===== config.mk =====
export PLATFORM = asap7
export DESIGN_NAME = sfft_sample_loader_flat
export DESIGN_NICKNAME = d
export VERILOG_FILES = /design/src/rtl/global_variables.sv /design/src/rtl/sfft_pkg.sv /design/src/rtl/sfft_loader_if.sv /design/src/rtl/sfft_sample_loader.sv /design/src/flat_wrapper.sv
export SDC_FILE = /design/constraint.sdc
export NUM_CORES = 1
export LEC_CHECK = 0
export ABC_AREA = 1
export BUFFER_PORTS_ARGS = -buffer_cell BUFx4_ASAP7_75t_R
export CAP_MARGIN = 20
export CORE_UTILIZATION = 30
export CORNER = BC
export DETAILED_ROUTE_END_ITERATION = 8
export GPL_ROUTABILITY_DRIVEN = 0
export SETUP_SLACK_MARGIN = 2.0
export SLEW_MARGIN = 10
export SYNTH_ARGS = -nofsm -noshare
export SYNTH_HDL_FRONTEND = slang
export SYNTH_SLANG_ARGS = --single-unit

===== constraint.sdc =====
# times in ps, capacitances in fF
create_clock -name clk -period 200 [get_ports clk]
set_input_delay 40 -clock clk [delete_from_list [all_inputs] [get_ports clk]]
set_output_delay 40 -clock clk [all_outputs]
set_load 1 [all_outputs]

===== src/rtl/global_variables.sv =====
// Project-wide SFFT sizing macros shared by the loader, the buffer RAM and the FFT address generator.
`ifndef SFFT_GLOBAL_VARIABLES_SV
`define SFFT_GLOBAL_VARIABLES_SV
`ifndef nFFT
`define nFFT 3
`endif
`ifndef NFFT
`define NFFT (1 << `nFFT)
`endif
`ifndef SFFT_OUTPUT_WIDTH
`define SFFT_OUTPUT_WIDTH 24
`endif
`endif


===== src/rtl/sfft_pkg.sv =====
// Shared SFFT package: bank-select type and the bit-reversal helper that the loader and
// the FFT address generator both use.
`ifndef nFFT
`define nFFT 3
`endif
`ifndef NFFT
`define NFFT (1 << `nFFT)
`endif
`ifndef SFFT_OUTPUT_WIDTH
`define SFFT_OUTPUT_WIDTH 24
`endif

package sfft_pkg;

    localparam int BITREV_MAX_LOG2 = 16;

    typedef logic bank_sel_t;

    // Reverses the low n_log2 bits of value; bits above n_log2 come back as zero.
    function automatic logic [BITREV_MAX_LOG2-1:0] bitrev(
        input logic [BITREV_MAX_LOG2-1:0] value,
        input int                         n_log2
    );
        logic [BITREV_MAX_LOG2-1:0] result;
        result = {BITREV_MAX_LOG2{1'b0}};
        for (int i = 0; i < BITREV_MAX_LOG2; i++) begin
            if (i < n_log2) begin
                result[i] = value[n_log2 - 1 - i];
            end else begin
                result[i] = 1'b0;
            end
        end
        return result;
    endfunction

endpackage


===== src/rtl/sfft_loader_if.sv =====
// Sample stream, buffer write port, frame notification and bank-release handshake of the loader.
interface sfft_loader_if #(
    parameter int SAMPLE_WIDTH = 16,
    parameter int OUT_WIDTH    = `SFFT_OUTPUT_WIDTH,
    parameter int N_LOG2       = `nFFT
);
    logic                    sample_valid;
    logic [SAMPLE_WIDTH-1:0] sample_in;
    logic                    sample_ready;
    logic                    overrun;
    logic                    wr_enable;
    logic                    wr_bank;
    logic [N_LOG2-1:0]       wr_address;
    logic [OUT_WIDTH-1:0]    wr_real;
    logic [OUT_WIDTH-1:0]    wr_imag;
    logic                    frame_valid;
    logic                    frame_bank;
    logic                    release_req;
    logic                    release_bank;
    logic                    release_error;

    modport master (
        output sample_valid, sample_in, release_req, release_bank,
        input  sample_ready, overrun, wr_enable, wr_bank, wr_address, wr_real, wr_imag,
               frame_valid, frame_bank, release_error
    );

    modport slave (
        input  sample_valid, sample_in, release_req, release_bank,
        output sample_ready, overrun, wr_enable, wr_bank, wr_address, wr_real, wr_imag,
               frame_valid, frame_bank, release_error
    );
endinterface


===== src/rtl/sfft_sample_loader.sv =====
// Sign-extends incoming audio samples and writes them bit-reversed into a ping-pong pair of
// SFFT buffer banks, announcing each completed frame and tracking bank release by the FFT.
module sfft_sample_loader
    import sfft_pkg::*;
#(
    parameter int SAMPLE_WIDTH = 16,
    parameter int OUT_WIDTH    = `SFFT_OUTPUT_WIDTH,
    parameter int N_LOG2       = `nFFT
) (
    input  logic         clk,
    input  logic         reset,
    sfft_loader_if.slave bus
);

    generate
        if (OUT_WIDTH < SAMPLE_WIDTH) begin : g_width_check
            $error("sfft_sample_loader: OUT_WIDTH must be >= SAMPLE_WIDTH");
        end
        if (N_LOG2 < 1 || N_LOG2 > BITREV_MAX_LOG2) begin : g_size_check
            $error("sfft_sample_loader: N_LOG2 out of range for bitrev");
        end
    endgenerate

    localparam logic [N_LOG2-1:0] LAST_INDEX = {N_LOG2{1'b1}};
    localparam logic [N_LOG2-1:0] COUNT_STEP = N_LOG2'(1'b1);

    logic [N_LOG2-1:0]    r_sample_count;
    bank_sel_t            r_fill_bank;
    logic [1:0]           r_bank_full;
    logic                 r_pending;
    bank_sel_t            r_pending_bank;
    logic                 r_overrun;
    logic                 r_release_error;
    logic                 r_wr_enable;
    bank_sel_t            r_wr_bank;
    logic [N_LOG2-1:0]    r_wr_address;
    logic [OUT_WIDTH-1:0] r_wr_real;
    logic                 r_frame_valid;
    bank_sel_t            r_frame_bank;

    logic       w_ready;
    logic       w_accept;
    logic       w_complete;
    logic       w_rel_hit;
    logic       w_rel_miss;
    logic [1:0] w_bank_set;
    logic [1:0] w_bank_clr;
    logic [1:0] w_bank_full_next;

    assign w_ready    = ~r_bank_full[r_fill_bank];
    assign w_accept   = bus.sample_valid & w_ready;
    assign w_complete = w_accept & (r_sample_count == LAST_INDEX);
    assign w_rel_hit  = bus.release_req &  r_bank_full[bus.release_bank];
    assign w_rel_miss = bus.release_req & ~r_bank_full[bus.release_bank];

    // A completing frame and a release of the other bank may land on the same edge.
    assign w_bank_set       = {2{w_complete}} & {r_fill_bank, ~r_fill_bank};
    assign w_bank_clr       = {2{w_rel_hit}}  & {bus.release_bank, ~bus.release_bank};
    assign w_bank_full_next = (r_bank_full & ~w_bank_clr) | w_bank_set;

    // Write port, frame bookkeeping, bank ownership and sticky error flags.
    always_ff @(posedge clk) begin
        if (reset) begin
            r_sample_count  <= {N_LOG2{1'b0}};
            r_fill_bank     <= 1'b0;
            r_bank_full     <= 2'b00;
            r_pending       <= 1'b0;
            r_pending_bank  <= 1'b0;
            r_overrun       <= 1'b0;
            r_release_error <= 1'b0;
            r_wr_enable     <= 1'b0;
            r_wr_bank       <= 1'b0;
            r_wr_address    <= {N_LOG2{1'b0}};
            r_wr_real       <= {OUT_WIDTH{1'b0}};
            r_frame_valid   <= 1'b0;
            r_frame_bank    <= 1'b0;
        end else begin
            r_wr_enable <= w_accept;
            if (w_accept) begin
                r_wr_bank      <= r_fill_bank;
                r_wr_address   <= N_LOG2'(bitrev(BITREV_MAX_LOG2'(r_sample_count), N_LOG2));
                r_wr_real      <= OUT_WIDTH'($signed(bus.sample_in));
                r_sample_count <= r_sample_count + COUNT_STEP;
            end
            if (w_complete) begin
                r_fill_bank    <= ~r_fill_bank;
                r_pending_bank <= r_fill_bank;
            end
            r_bank_full <= w_bank_full_next;
            // frame_valid trails the final write strobe by one cycle so the RAM already holds it.
            r_pending     <= w_complete;
            r_frame_valid <= r_pending;
            if (r_pending) begin
                r_frame_bank <= r_pending_bank;
            end
            r_overrun       <= r_overrun | (bus.sample_valid & ~w_ready);
            r_release_error <= r_release_error | w_rel_miss;
        end
    end

    assign bus.sample_ready  = w_ready;
    assign bus.overrun       = r_overrun;
    assign bus.wr_enable     = r_wr_enable;
    assign bus.wr_bank       = r_wr_bank;
    assign bus.wr_address    = r_wr_address;
    assign bus.wr_real       = r_wr_real;
    assign bus.wr_imag       = {OUT_WIDTH{1'b0}};
    assign bus.frame_valid   = r_frame_valid;
    assign bus.frame_bank    = r_frame_bank;
    assign bus.release_error = r_release_error;

endmodule


===== src/flat_wrapper.sv =====
// flat-port wrapper written by rule: the top's interface ports become plain ports
module sfft_sample_loader_flat import sfft_pkg::*;
#(
    parameter int SAMPLE_WIDTH = 16,
    parameter int OUT_WIDTH    = `SFFT_OUTPUT_WIDTH,
    parameter int N_LOG2       = `nFFT
)
  (clk, reset, bus_sample_valid, bus_sample_in, bus_release_req, bus_release_bank, bus_sample_ready, bus_overrun, bus_wr_enable, bus_wr_bank, bus_wr_address, bus_wr_real, bus_wr_imag, bus_frame_valid, bus_frame_bank, bus_release_error);
  sfft_loader_if #(.SAMPLE_WIDTH(SAMPLE_WIDTH), .OUT_WIDTH(OUT_WIDTH), .N_LOG2(N_LOG2)) bus_i ();
  input  logic clk;
  input  logic reset;
  input wire logic [$bits(bus_i.sample_valid)-1:0] bus_sample_valid;
  input wire logic [$bits(bus_i.sample_in)-1:0] bus_sample_in;
  input wire logic [$bits(bus_i.release_req)-1:0] bus_release_req;
  input wire logic [$bits(bus_i.release_bank)-1:0] bus_release_bank;
  output wire logic [$bits(bus_i.sample_ready)-1:0] bus_sample_ready;
  output wire logic [$bits(bus_i.overrun)-1:0] bus_overrun;
  output wire logic [$bits(bus_i.wr_enable)-1:0] bus_wr_enable;
  output wire logic [$bits(bus_i.wr_bank)-1:0] bus_wr_bank;
  output wire logic [$bits(bus_i.wr_address)-1:0] bus_wr_address;
  output wire logic [$bits(bus_i.wr_real)-1:0] bus_wr_real;
  output wire logic [$bits(bus_i.wr_imag)-1:0] bus_wr_imag;
  output wire logic [$bits(bus_i.frame_valid)-1:0] bus_frame_valid;
  output wire logic [$bits(bus_i.frame_bank)-1:0] bus_frame_bank;
  output wire logic [$bits(bus_i.release_error)-1:0] bus_release_error;
  assign bus_i.sample_valid = bus_sample_valid;
  assign bus_i.sample_in = bus_sample_in;
  assign bus_i.release_req = bus_release_req;
  assign bus_i.release_bank = bus_release_bank;
  assign bus_sample_ready = bus_i.sample_ready;
  assign bus_overrun = bus_i.overrun;
  assign bus_wr_enable = bus_i.wr_enable;
  assign bus_wr_bank = bus_i.wr_bank;
  assign bus_wr_address = bus_i.wr_address;
  assign bus_wr_real = bus_i.wr_real;
  assign bus_wr_imag = bus_i.wr_imag;
  assign bus_frame_valid = bus_i.frame_valid;
  assign bus_frame_bank = bus_i.frame_bank;
  assign bus_release_error = bus_i.release_error;
  sfft_sample_loader #(.SAMPLE_WIDTH(SAMPLE_WIDTH), .OUT_WIDTH(OUT_WIDTH), .N_LOG2(N_LOG2)) u_core (.clk(clk), .reset(reset), .bus(bus_i));
endmodule

==> flow_summary_export.csv, run 1 <==
group,metric,value,unit
yosys,netlist_area,23.7,sq um
hold_path,hp-class,"input port to register",
run_status,status,"finished clean",
setup_path,cp-end-kind,"primary output",
setup_path,critPathBufInv,2,
finish,multiInputGateArea,8.95,sq um
finish,layout.cells.non_filler,304,
die,coreArea,76.5,sq um
drt,drtIter0Drc,19,
cts,clk_pin_slew_worst_paths,23,ps
yosys,yosys.area_share.simple,11.2,%
yosys,ys_ff_latch,33,
sta,setup_viol,0,
yosys,synth_comb_area_leader,"compound AO/OA/AOI/OAI gates",
yosys,yosysTopAreaCell,"DFFHQNx1",
cts,cts.sinks,33,
sta,finalWorstSetupSlack,10.3,ps
setup_path,critPathTopFamily,"flip-flops",
yosys,synth.top_cell.area_share,40.6,%
sta,finalMaxSlewViolations,0,
yosys,synth_cell_types,22,
cts,clk_path_buf_depth,2,
setup_path,worst-setup-path-type,"register to primary output",
cts,cts.htree.levels,2,
setup_path,worstPathArrival,150,ps
yosys,yosysWarningCount,1,
drt,drt_wl_total,379,um
grt,grt_overflow_total,0,
setup_path,cp_slowest_stage_delay,57,ps
finish,num_antenna_cells,0,
die,num_io_pins,79,
sta,final.setup.tns,0,ps
yosys,synth_cells,192,
yosys,synth_fa_ha_area_share,0,%
setup_path,r2r_setup_slack,29,ps
finish,final_layout_size_suffix_gt1_share,31.7,%
die,start_util,31.0,%
grt,grt_pass1_wl,621,um
finish,area_delta_synth_final,25.6,%
grt,grt_usage,4.07,%
sta,tightest_slew,70.4,ps
drt,via_count,1407,
yosys,synth.area.top_cells,"DFFHQNx1 41%, AOI21x1 12%, BUFx2 10%, OAI21x1 9.3%, INVx1 6.5%",
sta,whs,19.7,ps
setup_path,r2r_cells,5,
cts,cts_tree,"done",
cts,clock_latency,37,ps
place,dp_slack,25.9,ps
sta,min_period,190,ps
die,die_area,119,sq um
sta,skew,2.57,ps
setup_path,worst_setup_path_start_kind,"register",
setup_path,slowest_stage,"DFFHQNx2",
yosys,synth_xor_area_share,1.35,%
yosys,avgSynthCellArea,0.123,sq um
place,port_buffers,54,
setup_path,crit_path_cell_trace,"AND2x4 -> NOR2x1 -> INVx1 -> BUFx4",
finish,seq_area,9.64,sq um
sta,max_clock_freq,5.27,GHz
hold_path,hold_path_depth,3,
setup_path,cp_data_required_time,160,ps
drt,ant_nets,0,
cts,ctsHoldBuffers,0,
yosys,synth_compound_area_share,25.2,%
setup_path,cp_num_cells,4,
die,dieHeight,10.9,um
drt,wl_per_cell,1.25,um
power,leakagePower,16.1,nW
die,die_w,10.9,um
grt,grt_pass1_vias,1445,
place,place_inst,296,
finish,fillCellCount,399,
cts,root_buffer,"BUFx2",
sta,hold_viol_final,0,
die,placementRows,32,
place,hpwl,315,um
flow_run,drv_cap,0,
drt,vias_per_cell,4.63,
sta,timing.slew.headroom,78.0,%
yosys,seq_area_frac_synth,40.6,%
sta,fin_crit_sh,94.8,%
drt,drt_pass1_iterations,2,
grt,grt_max_degree,37,
cts,cts_buffers,5,
sta,rsz0062_at_grt,"no",
drt,drc,0,
finish,fin_nets,260,
power,max-vdd-ir-drop,3830,uV
power,power_per_cell_area,18400,nW/um^2
setup_path,cp_max_fo,5,
[routing by layer]
layer / vias to the layer above / track usage [%] / routed length [um]
M7: - / 0 / 0
M5: 0 / 2.33 / 29
M6: 0 / 0 / 0
M2: 652 / 8.75 / 156
M3: 88 / 6.82 / 154
M1: 627 / - / -
M4: 40 / 2.34 / 39
[worst paths after layout]
kind / startpoint / endpoint
max: u_core.r_fill_bank / bus_sample_ready
min: bus_sample_in[4] / u_core.bus.wr_real[4]
max reg2reg: u_core.r_fill_bank / u_core.bus.wr_real[6]
min reg2reg: u_core.bus.wr_real[1] / u_core.bus.wr_real[1]
[state kept, by name, summed over array words and instances, names as in the netlist]
register                  count
u_core.bus.frame_bank         1
u_core.bus.frame_valid        1
u_core.bus.overrun            1
u_core.bus.release_error      1
u_core.bus.wr_address         3
u_core.bus.wr_bank            1
u_core.bus.wr_enable          1
u_core.bus.wr_real           16
u_core.r_bank_full            2
u_core.r_fill_bank            1
u_core.r_pending              1
u_core.r_pending_bank         1
u_core.r_sample_count         3
[worst min-delay path: stages]
cell and delay, ps:
BUFx4 16, OAI21x1 9, AOI21x1 6
[area by class of cell]
cell class,instances,area share [%]
Clock buffer,8,2.79
Inverter,36,5.39
Multi-Input combinational cell,82,30.1
Sequential cell,33,32.4
Tap cell,64,6.27
Tie cell,24,3.53
Timing Repair Buffer,57,19.6
[cell usage after synthesis (all sizes together)]
| cell type | instances |
|---|---|
| OA21 | 1 |
| OA211 | 1 |
| OA31 | 1 |
| INV | 36 |
| AND3 | 3 |
| XOR2 | 2 |
| TIELO | 1 |
| AND2 | 3 |
| OAI21 | 19 |
| NAND2 | 4 |
| AOI21 | 24 |
| NOR2 | 15 |
| DFFHQN | 33 |
| AO21 | 6 |
| NAND3 | 2 |
| BUF | 40 |
| OR2 | 1 |
[cells by family (layout without fill, tap and decap cells)]
group | after synthesis | after routing
flip-flops | 33 | 33
buffers and inverters | 76 | 101
XOR/XNOR | 2 | 2
AND/OR/NAND/NOR | 28 | 28
other | 1 | 24
AO/OA/AOI/OAI | 52 | 52
[report_power, final]
| group | internal, W | leakage (nW) | total, W | switching (W) |
|---|---|---|---|---|
| clock network | 0.0000912 | 0.620 | 0.000176 | 0.0000847 |
| registers | 0.000261 | 5.38 | 0.000270 | 0.00000973 |
| logic | 0.0000542 | 10.1 | 0.000101 | 0.0000470 |
[cells in the final DEF (no fill, tap or decap)]
cell       n
AO21x1     6
INVx1     35
NOR2x1    15
XOR2x2     2
INVx3      1
AOI21x1   24
OAI21x1   19
DFFHQNx2   1
TIELOx1   24
OA21x2     1
DFFHQNx1  32
AND2x2     2
AND3x1     3
OA211x2    1
NAND3x1    2
BUFx2      5
BUFx4     54
AND2x4     1
OA31x2     1
BUFx3      2
BUFx6f     1
BUFx4f     2
OR2x2      1
BUFx12     1
NAND2x1    4
[metrics by stage]
stage | power, W | area [sq um] | utilization [%]
after global routing | 0.000565 | 29.8 | 38.9
after global placement | 0.000382 | 28.9 | 37.8
after detailed placement | 0.000382 | 28.9 | 37.8
final | 0.000547 | 29.8 | 38.9
after CTS | 0.000553 | 29.8 | 38.9
after floorplan | 0.000354 | 24.7 | -
[timing repair]
action / 4_1_cts / 5_1_grt
setup endpoints to repair: 0 / 1
setup buffers: 0 / 0
hold endpoints to repair: 0 / 0
resized for setup: 0 / 1
(Power assumes the default switching activity.)
==> inputs of run 2 (changes only) <==
- REMOVE_ABC_BUFFERS: unset -> 1
==> run 2 against run 1 <==
Sequential share of layout area is essentially flat. Clock power fell by 20%. First-iteration DRC count increased by 63%. Non-clock buffer count up 2. Total power fell by 6.4%. Worst hold slack worse by 0.76 ps. Combinational power about the same. Die area unchanged. Critical endpoint unchanged.
==> flow_summary_export.csv, run 2 (same netlist as run 1, synthesis figures left out) <==
group,metric,value,unit
run_status,status,"finished clean",
cts,ctsHoldBuffers,0,
die,dieHeight,10.9,um
power,switchingPower,0.000143,W
drt,drc,0,
die,start_util,31.0,%
setup_path,slowest_stage,"DFFHQNx2",
cts,cts.sinks,33,
setup_path,r2r_start,"u_core.r_fill_bank",
finish,num_antenna_cells,0,
die,coreArea,76.5,sq um
sta,setup_viol,0,
finish,final_common_cell,"BUFx4",
setup_path,worst-setup-path-type,"register to primary output",
place,hpwl,310,um
drt,via_count,1482,
setup_path,cp-end-kind,"primary output",
setup_path,cp_max_fo,5,
sta,finalMaxSlewViolations,0,
power,comb_power_share,19.8,%
sta,rsz0062_at_grt,"no",
sta,finalWorstSetupSlack,11.6,ps
setup_path,cp_slowest_stage_delay,57,ps
hold_path,hp-start,"bus_sample_in[3]",
cts,clk_pin_slew_worst_paths,23,ps
die,num_io_pins,79,
drt,wl_per_cell,1.28,um
hold_path,whs_endpoint,"u_core.bus.wr_real[3]",
place,port_buffers,54,
sta,hold_viol_final,0,
finish,largest_register_ffs,16,
hold_path,hp-class,"input port to register",
drt,drtIter0Drc,31,
grt,grt_overflow_total,0,
power,p_int,0.000370,W
finish,seq_area,9.65,sq um
place,dp_slack,26.5,ps
hold_path,hold_path_depth,3,
sta,min_period,188,ps
grt,grt_usage,4.36,%
setup_path,r2r_cells,6,
grt,grt_pass1_wl,659,um
drt,drt_wl_total,392,um
sta,fin_crit_sh,94.2,%
power,power_per_cell_area,17200,nW/um^2
sta,skew,3.04,ps
sta,tightest_slew,61.7,ps
setup_path,crit_path_cell_trace,"AND2x4 -> NOR2x1 -> INVx1 -> BUFx4",
cts,cts_tree,"done",
cts,clock_latency,37,ps
die,die_area,119,sq um
die,die_w,10.9,um
setup_path,cp_data_required_time,160,ps
finish,multiInputGateArea,8.95,sq um
drt,drt_pass1_iterations,3,
setup_path,r2r_setup_slack,30,ps
grt,grt_max_degree,38,
flow_run,drv_cap,0,
finish,fin_nets,262,
sta,max_clock_freq,5.31,GHz
finish,fillCellCount,380,
cts,cts_buffers,5,
power,leakagePower,16.3,nW
cts,clk_path_buf_depth,2,
finish,area_delta_synth_final,25.8,%
sta,timing.slew.headroom,80.7,%
power,seq_power_share,52.7,%
setup_path,worstPathArrival,148,ps
power,max-vdd-ir-drop,2770,uV
finish,layout.cells.non_filler,306,
cts,cts.htree.levels,2,
power,p_sw_share,27.9,%
setup_path,worst_setup_path_start_kind,"register",
finish,layout_common_cells,"54 x BUFx4, 35 x INVx1, 31 x DFFHQNx1",
die,placementRows,32,
cts,root_buffer,"BUFx2",
power,p_clk_share,27.4,%
drt,ant_nets,0,
place,place_inst,296,
finish,final_layout_size_suffix_gt1_share,32.6,%
drt,vias_per_cell,4.84,
grt,grt_pass1_vias,1511,
setup_path,r2r-end,"u_core.r_pending_bank",
run 2: cell count changes in the layout (fill, tap and decap cells not counted):
cell      before  now
INVx3          1    2
BUFx4f         2    1
BUFx3          2    3
DFFHQNx2       1    2
DFFHQNx1      32   31
BUFx6f         1    2
BUFx12         1    0
BUFx2          5    6
run 2: power by group through the flow:
stage | registers (W) | logic (W) | clock network (W)
floorplan | 0.000279 | 0.0000533 | 0
global placement | 0.000280 | 0.000102 | 0
detailed placement | 0.000280 | 0.000103 | 0
CTS | 0.000271 | 0.000103 | 0.000146
global route | 0.000271 | 0.000107 | 0.000155
finish | 0.000270 | 0.000102 | 0.000141
run 2: area by class of cell:
cell class                 instances  area share, %
sequential                        33           32.4
multi-input combinational         82           30.0
timing repair buffer              59           20.3
tap                               64           6.26
inverter                          36           5.38
tie                               24           3.52
clock buffer                       7           1.86
clock inverter                     1          0.244
run 2: worst max-delay path, delay by kind of cell, from the launching register on:
| kind | cells | cell delay (ps) |
|---|---|---|
| flip-flops | 1 | 57 |
| buffers and inverters | 2 | 24 |
| AND/OR/NAND/NOR | 2 | 30 |
run 2: timing repair:
| action | CTS | global route |
|---|---|---|
| endpoints found under the setup margin | 0 | 1 |
| setup buffers | 0 | 2 |
| gates resized for setup | 0 | 2 |
run 2: metal layers:
layer  GRT usage [%]  wire (um)
M7                 0          0
M6                 0          0
M5              2.15         25
M4              2.54         37
M3              7.54        161
M2              9.35        168
run 2: worst max-delay path by stage:
| stage | start | end | slack (ps) | cells past startpoint |
|---|---|---|---|---|
| 2_1_floorplan | u_core.r_fill_bank | u_core.bus.wr_address[2] | -34 | 4 |
| 3_3_place_gp | u_core.r_fill_bank | u_core.bus.wr_bank | 28 | 6 |
| 3_5_place_dp | u_core.r_fill_bank | u_core.r_fill_bank | 26 | 6 |
| 4_1_cts | u_core.r_fill_bank | bus_sample_ready | 4 | 4 |
| 5_1_grt | u_core.r_fill_bank | bus_sample_ready | 4 | 4 |
| 6_report | u_core.r_fill_bank | bus_sample_ready | 12 | 4 |
run 2: metrics by stage:
| stage | util, % | TNS [ps] | instance area (sq um) | hold WS [ps] | total power (W) |
|---|---|---|---|---|---|
| global route | 39.0 | 0 | 29.8 | 15.9 | 0.000534 |
| CTS | 38.7 | 0 | 29.6 | 17.4 | 0.000519 |
| detailed placement | 37.9 | 0 | 29.0 | 36.2 | 0.000383 |
| finish | 39.0 | 0 | 29.8 | 18.9 | 0.000513 |
| global placement | 37.9 | 0 | 29.0 | 35.9 | 0.000382 |
| floorplan | - | -521 | 21.2 | 34.7 | 0.000332 |
==> inputs of run 3 (changes only) <==
- SETUP_SLACK_MARGIN: 2.0 -> 30.0
==> run 3 against run 2 <==
Sequential share of layout area decreased by 0.48 points. Total power rose by 0.50%. Utilization increased by 0.59 points. Maximum frequency up 7.5%. Highest routed layer unchanged. Critical endpoint unchanged. Critical path type unchanged. Sequential power barely moved.
==> flow_summary_export.csv, run 3 (same netlist as run 1, synthesis figures left out) <==
group,metric,value,unit
flow_run,drv_cap,0,
cts,clk_path_buf_depth,2,
die,die_w,10.9,um
setup_path,r2r-end,"u_core.bus.wr_real[7]",
finish,final_layout_size_suffix_gt1_share,34.6,%
setup_path,slowest_stage,"DFFHQNx2",
place,port_buffers,54,
hold_path,hp-start,"bus_sample_in[3]",
drt,wl_per_cell,1.27,um
sta,rsz0062_at_grt,"yes",
hold_path,hold_path_depth,3,
drt,drtIter0Drc,21,
setup_path,crit_path_cell_trace,"INVx2 -> NOR2x1 -> NOR2x1 -> INVx1 -> BUFx4f",
setup_path,r2r_setup_slack,37,ps
setup_path,cp_data_required_time,160,ps
setup_path,crit_end,"bus_sample_ready",
place,hpwl,310,um
hold_path,hp-class,"input port to register",
grt,grt_pass1_vias,1566,
place,place_area,29.0,sq um
grt,grt_pass1_wl,676,um
drt,wl_m4,38,um
die,start_util,31.0,%
die,die_area,119,sq um
finish,finish.utilization,39.6,%
cts,cts_buffers,5,
sta,min_period,175,ps
setup_path,cp_max_fo,2,
drt,drt_pass1_iterations,3,
drt,via_count,1490,
drt,drc,0,
setup_path,worstPathArrival,135,ps
cts,root_buffer,"BUFx2",
sta,tightest_slew,60.0,ps
finish,area_delta_synth_final,27.7,%
cts,cts.sinks,33,
sta,fin_crit_sh,87.6,%
setup_path,r2r_cells,7,
finish,final_common_cell,"BUFx4",
die,num_io_pins,79,
sta,max_clock_freq,5.71,GHz
setup_path,cp_slowest_stage_delay,48,ps
power,leakagePower,16.8,nW
drt,wl_m3,162,um
drt,vias_per_cell,4.81,
sta,setup_viol,0,
setup_path,cp-end-kind,"primary output",
place,dp_slack,26.5,ps
finish,fin_nets,266,
grt,grt_max_degree,38,
run_status,status,"finished clean",
sta,hold_viol_final,0,
finish,layout_common_cells,"53 x BUFx4, 33 x INVx1, 31 x DFFHQNx1",
power,totalPowerFinal,0.000515,W
power,max-vdd-ir-drop,2850,uV
sta,whs,18.8,ps
cts,ctsHoldBuffers,0,
setup_path,worst_setup_path_start_kind,"register",
die,coreArea,76.5,sq um
grt,grt_usage,4.45,%
finish,num_antenna_cells,0,
setup_path,r2r_start,"u_core.r_bank_full[1]",
setup_path,cp_num_cells,5,
cts,cts_tree,"done",
setup_path,crit_start,"u_core.r_bank_full[1]",
cts,clk_pin_slew_worst_paths,24,ps
grt,grt_overflow_total,0,
cts,cts.htree.levels,2,
sta,finalWorstSetupSlack,24.7,ps
sta,finalMaxSlewViolations,0,
sta,timing.slew.headroom,81.2,%
setup_path,critPathTopFamily,"flip-flops",
power,power_per_cell_area,17000,nW/um^2
drt,drt_wl_total,395,um
die,placementRows,32,
setup_path,cpMostUsedCell,"NOR2x1",
drt,ant_nets,0,
finish,largest_register_ffs,16,
drt,wl_m2,168,um
drt,top_layer,"M5",
setup_path,worst-setup-path-type,"register to primary output",
sta,skew,2.80,ps
die,dieHeight,10.9,um
cts,clock_latency,37,ps
finish,post-route-cell-area,30.3,sq um
setup_path,critPathBufInv,3,
run 3: changes by cell type in the layout (fill, tap and decap cells not counted):
cell	delta
BUFx3	+3
INVx1	-2
INVx2	+2
BUFx4	-1
BUFx4f	+1
BUFx6f	+1
run 3: final cells by class:
cell class	instances	area [sq um]
clock buffer	7	0.554
tap	64	1.87
timing repair buffer	63	6.49
multi-input combinational	82	8.95
sequential	33	9.65
tie	24	1.05
clock inverter	1	0.0729
inverter	36	1.63
fill	390	46.2
run 3: power breakdown:
part | switching (W) | leakage [nW] | internal (W) | total (W)
clock network | 0.0000868 | 0.397 | 0.0000547 | 0.000141
logic | 0.0000476 | 10.9 | 0.0000556 | 0.000103
registers | 0.00000977 | 5.43 | 0.000261 | 0.000270
run 3: metrics by stage:
step / instances / TNS (ps)
2_1_floorplan: 175 / -521
3_3_place_gp: 296 / 0
6_report: 310 / 0
4_1_cts: 310 / 0
5_1_grt: 310 / 0
3_5_place_dp: 296 / 0
run 3: worst reg2reg max path: cells and delay by family (launching register included):
family	cells	stage delay (ps)
buf+inv	3	52
flops	1	48
compound gates	3	43
simple gates	1	10
run 3: how the worst min path moves through the flow:
| stage | endpoint | slack, ps |
|---|---|---|
| floorplan | u_core.r_bank_full[0] | 35 |
| global placement | u_core.bus.wr_real[15] | 36 |
| detailed placement | u_core.bus.wr_real[2] | 36 |
| CTS | u_core.bus.wr_real[3] | 17 |
| global route | u_core.bus.wr_real[3] | 16 |
| finish | u_core.bus.wr_real[3] | 19 |
run 3: repair_timing:
action                                  CTS  global route
setup buffers                             6             0
pin swaps                                 2             0
endpoints found under the setup margin   14             1
resized for setup                         5             0
run 3: per-layer routing:
| layer | global-route usage [%] | vias to the layer above |
|---|---|---|
| M1 | - | 639 |
| M2 | 9.41 | 719 |
| M3 | 7.84 | 90 |
| M4 | 2.61 | 42 |
| M5 | 2.15 | 0 |
| M6 | 0 | 0 |
| M7 | 0 | - |
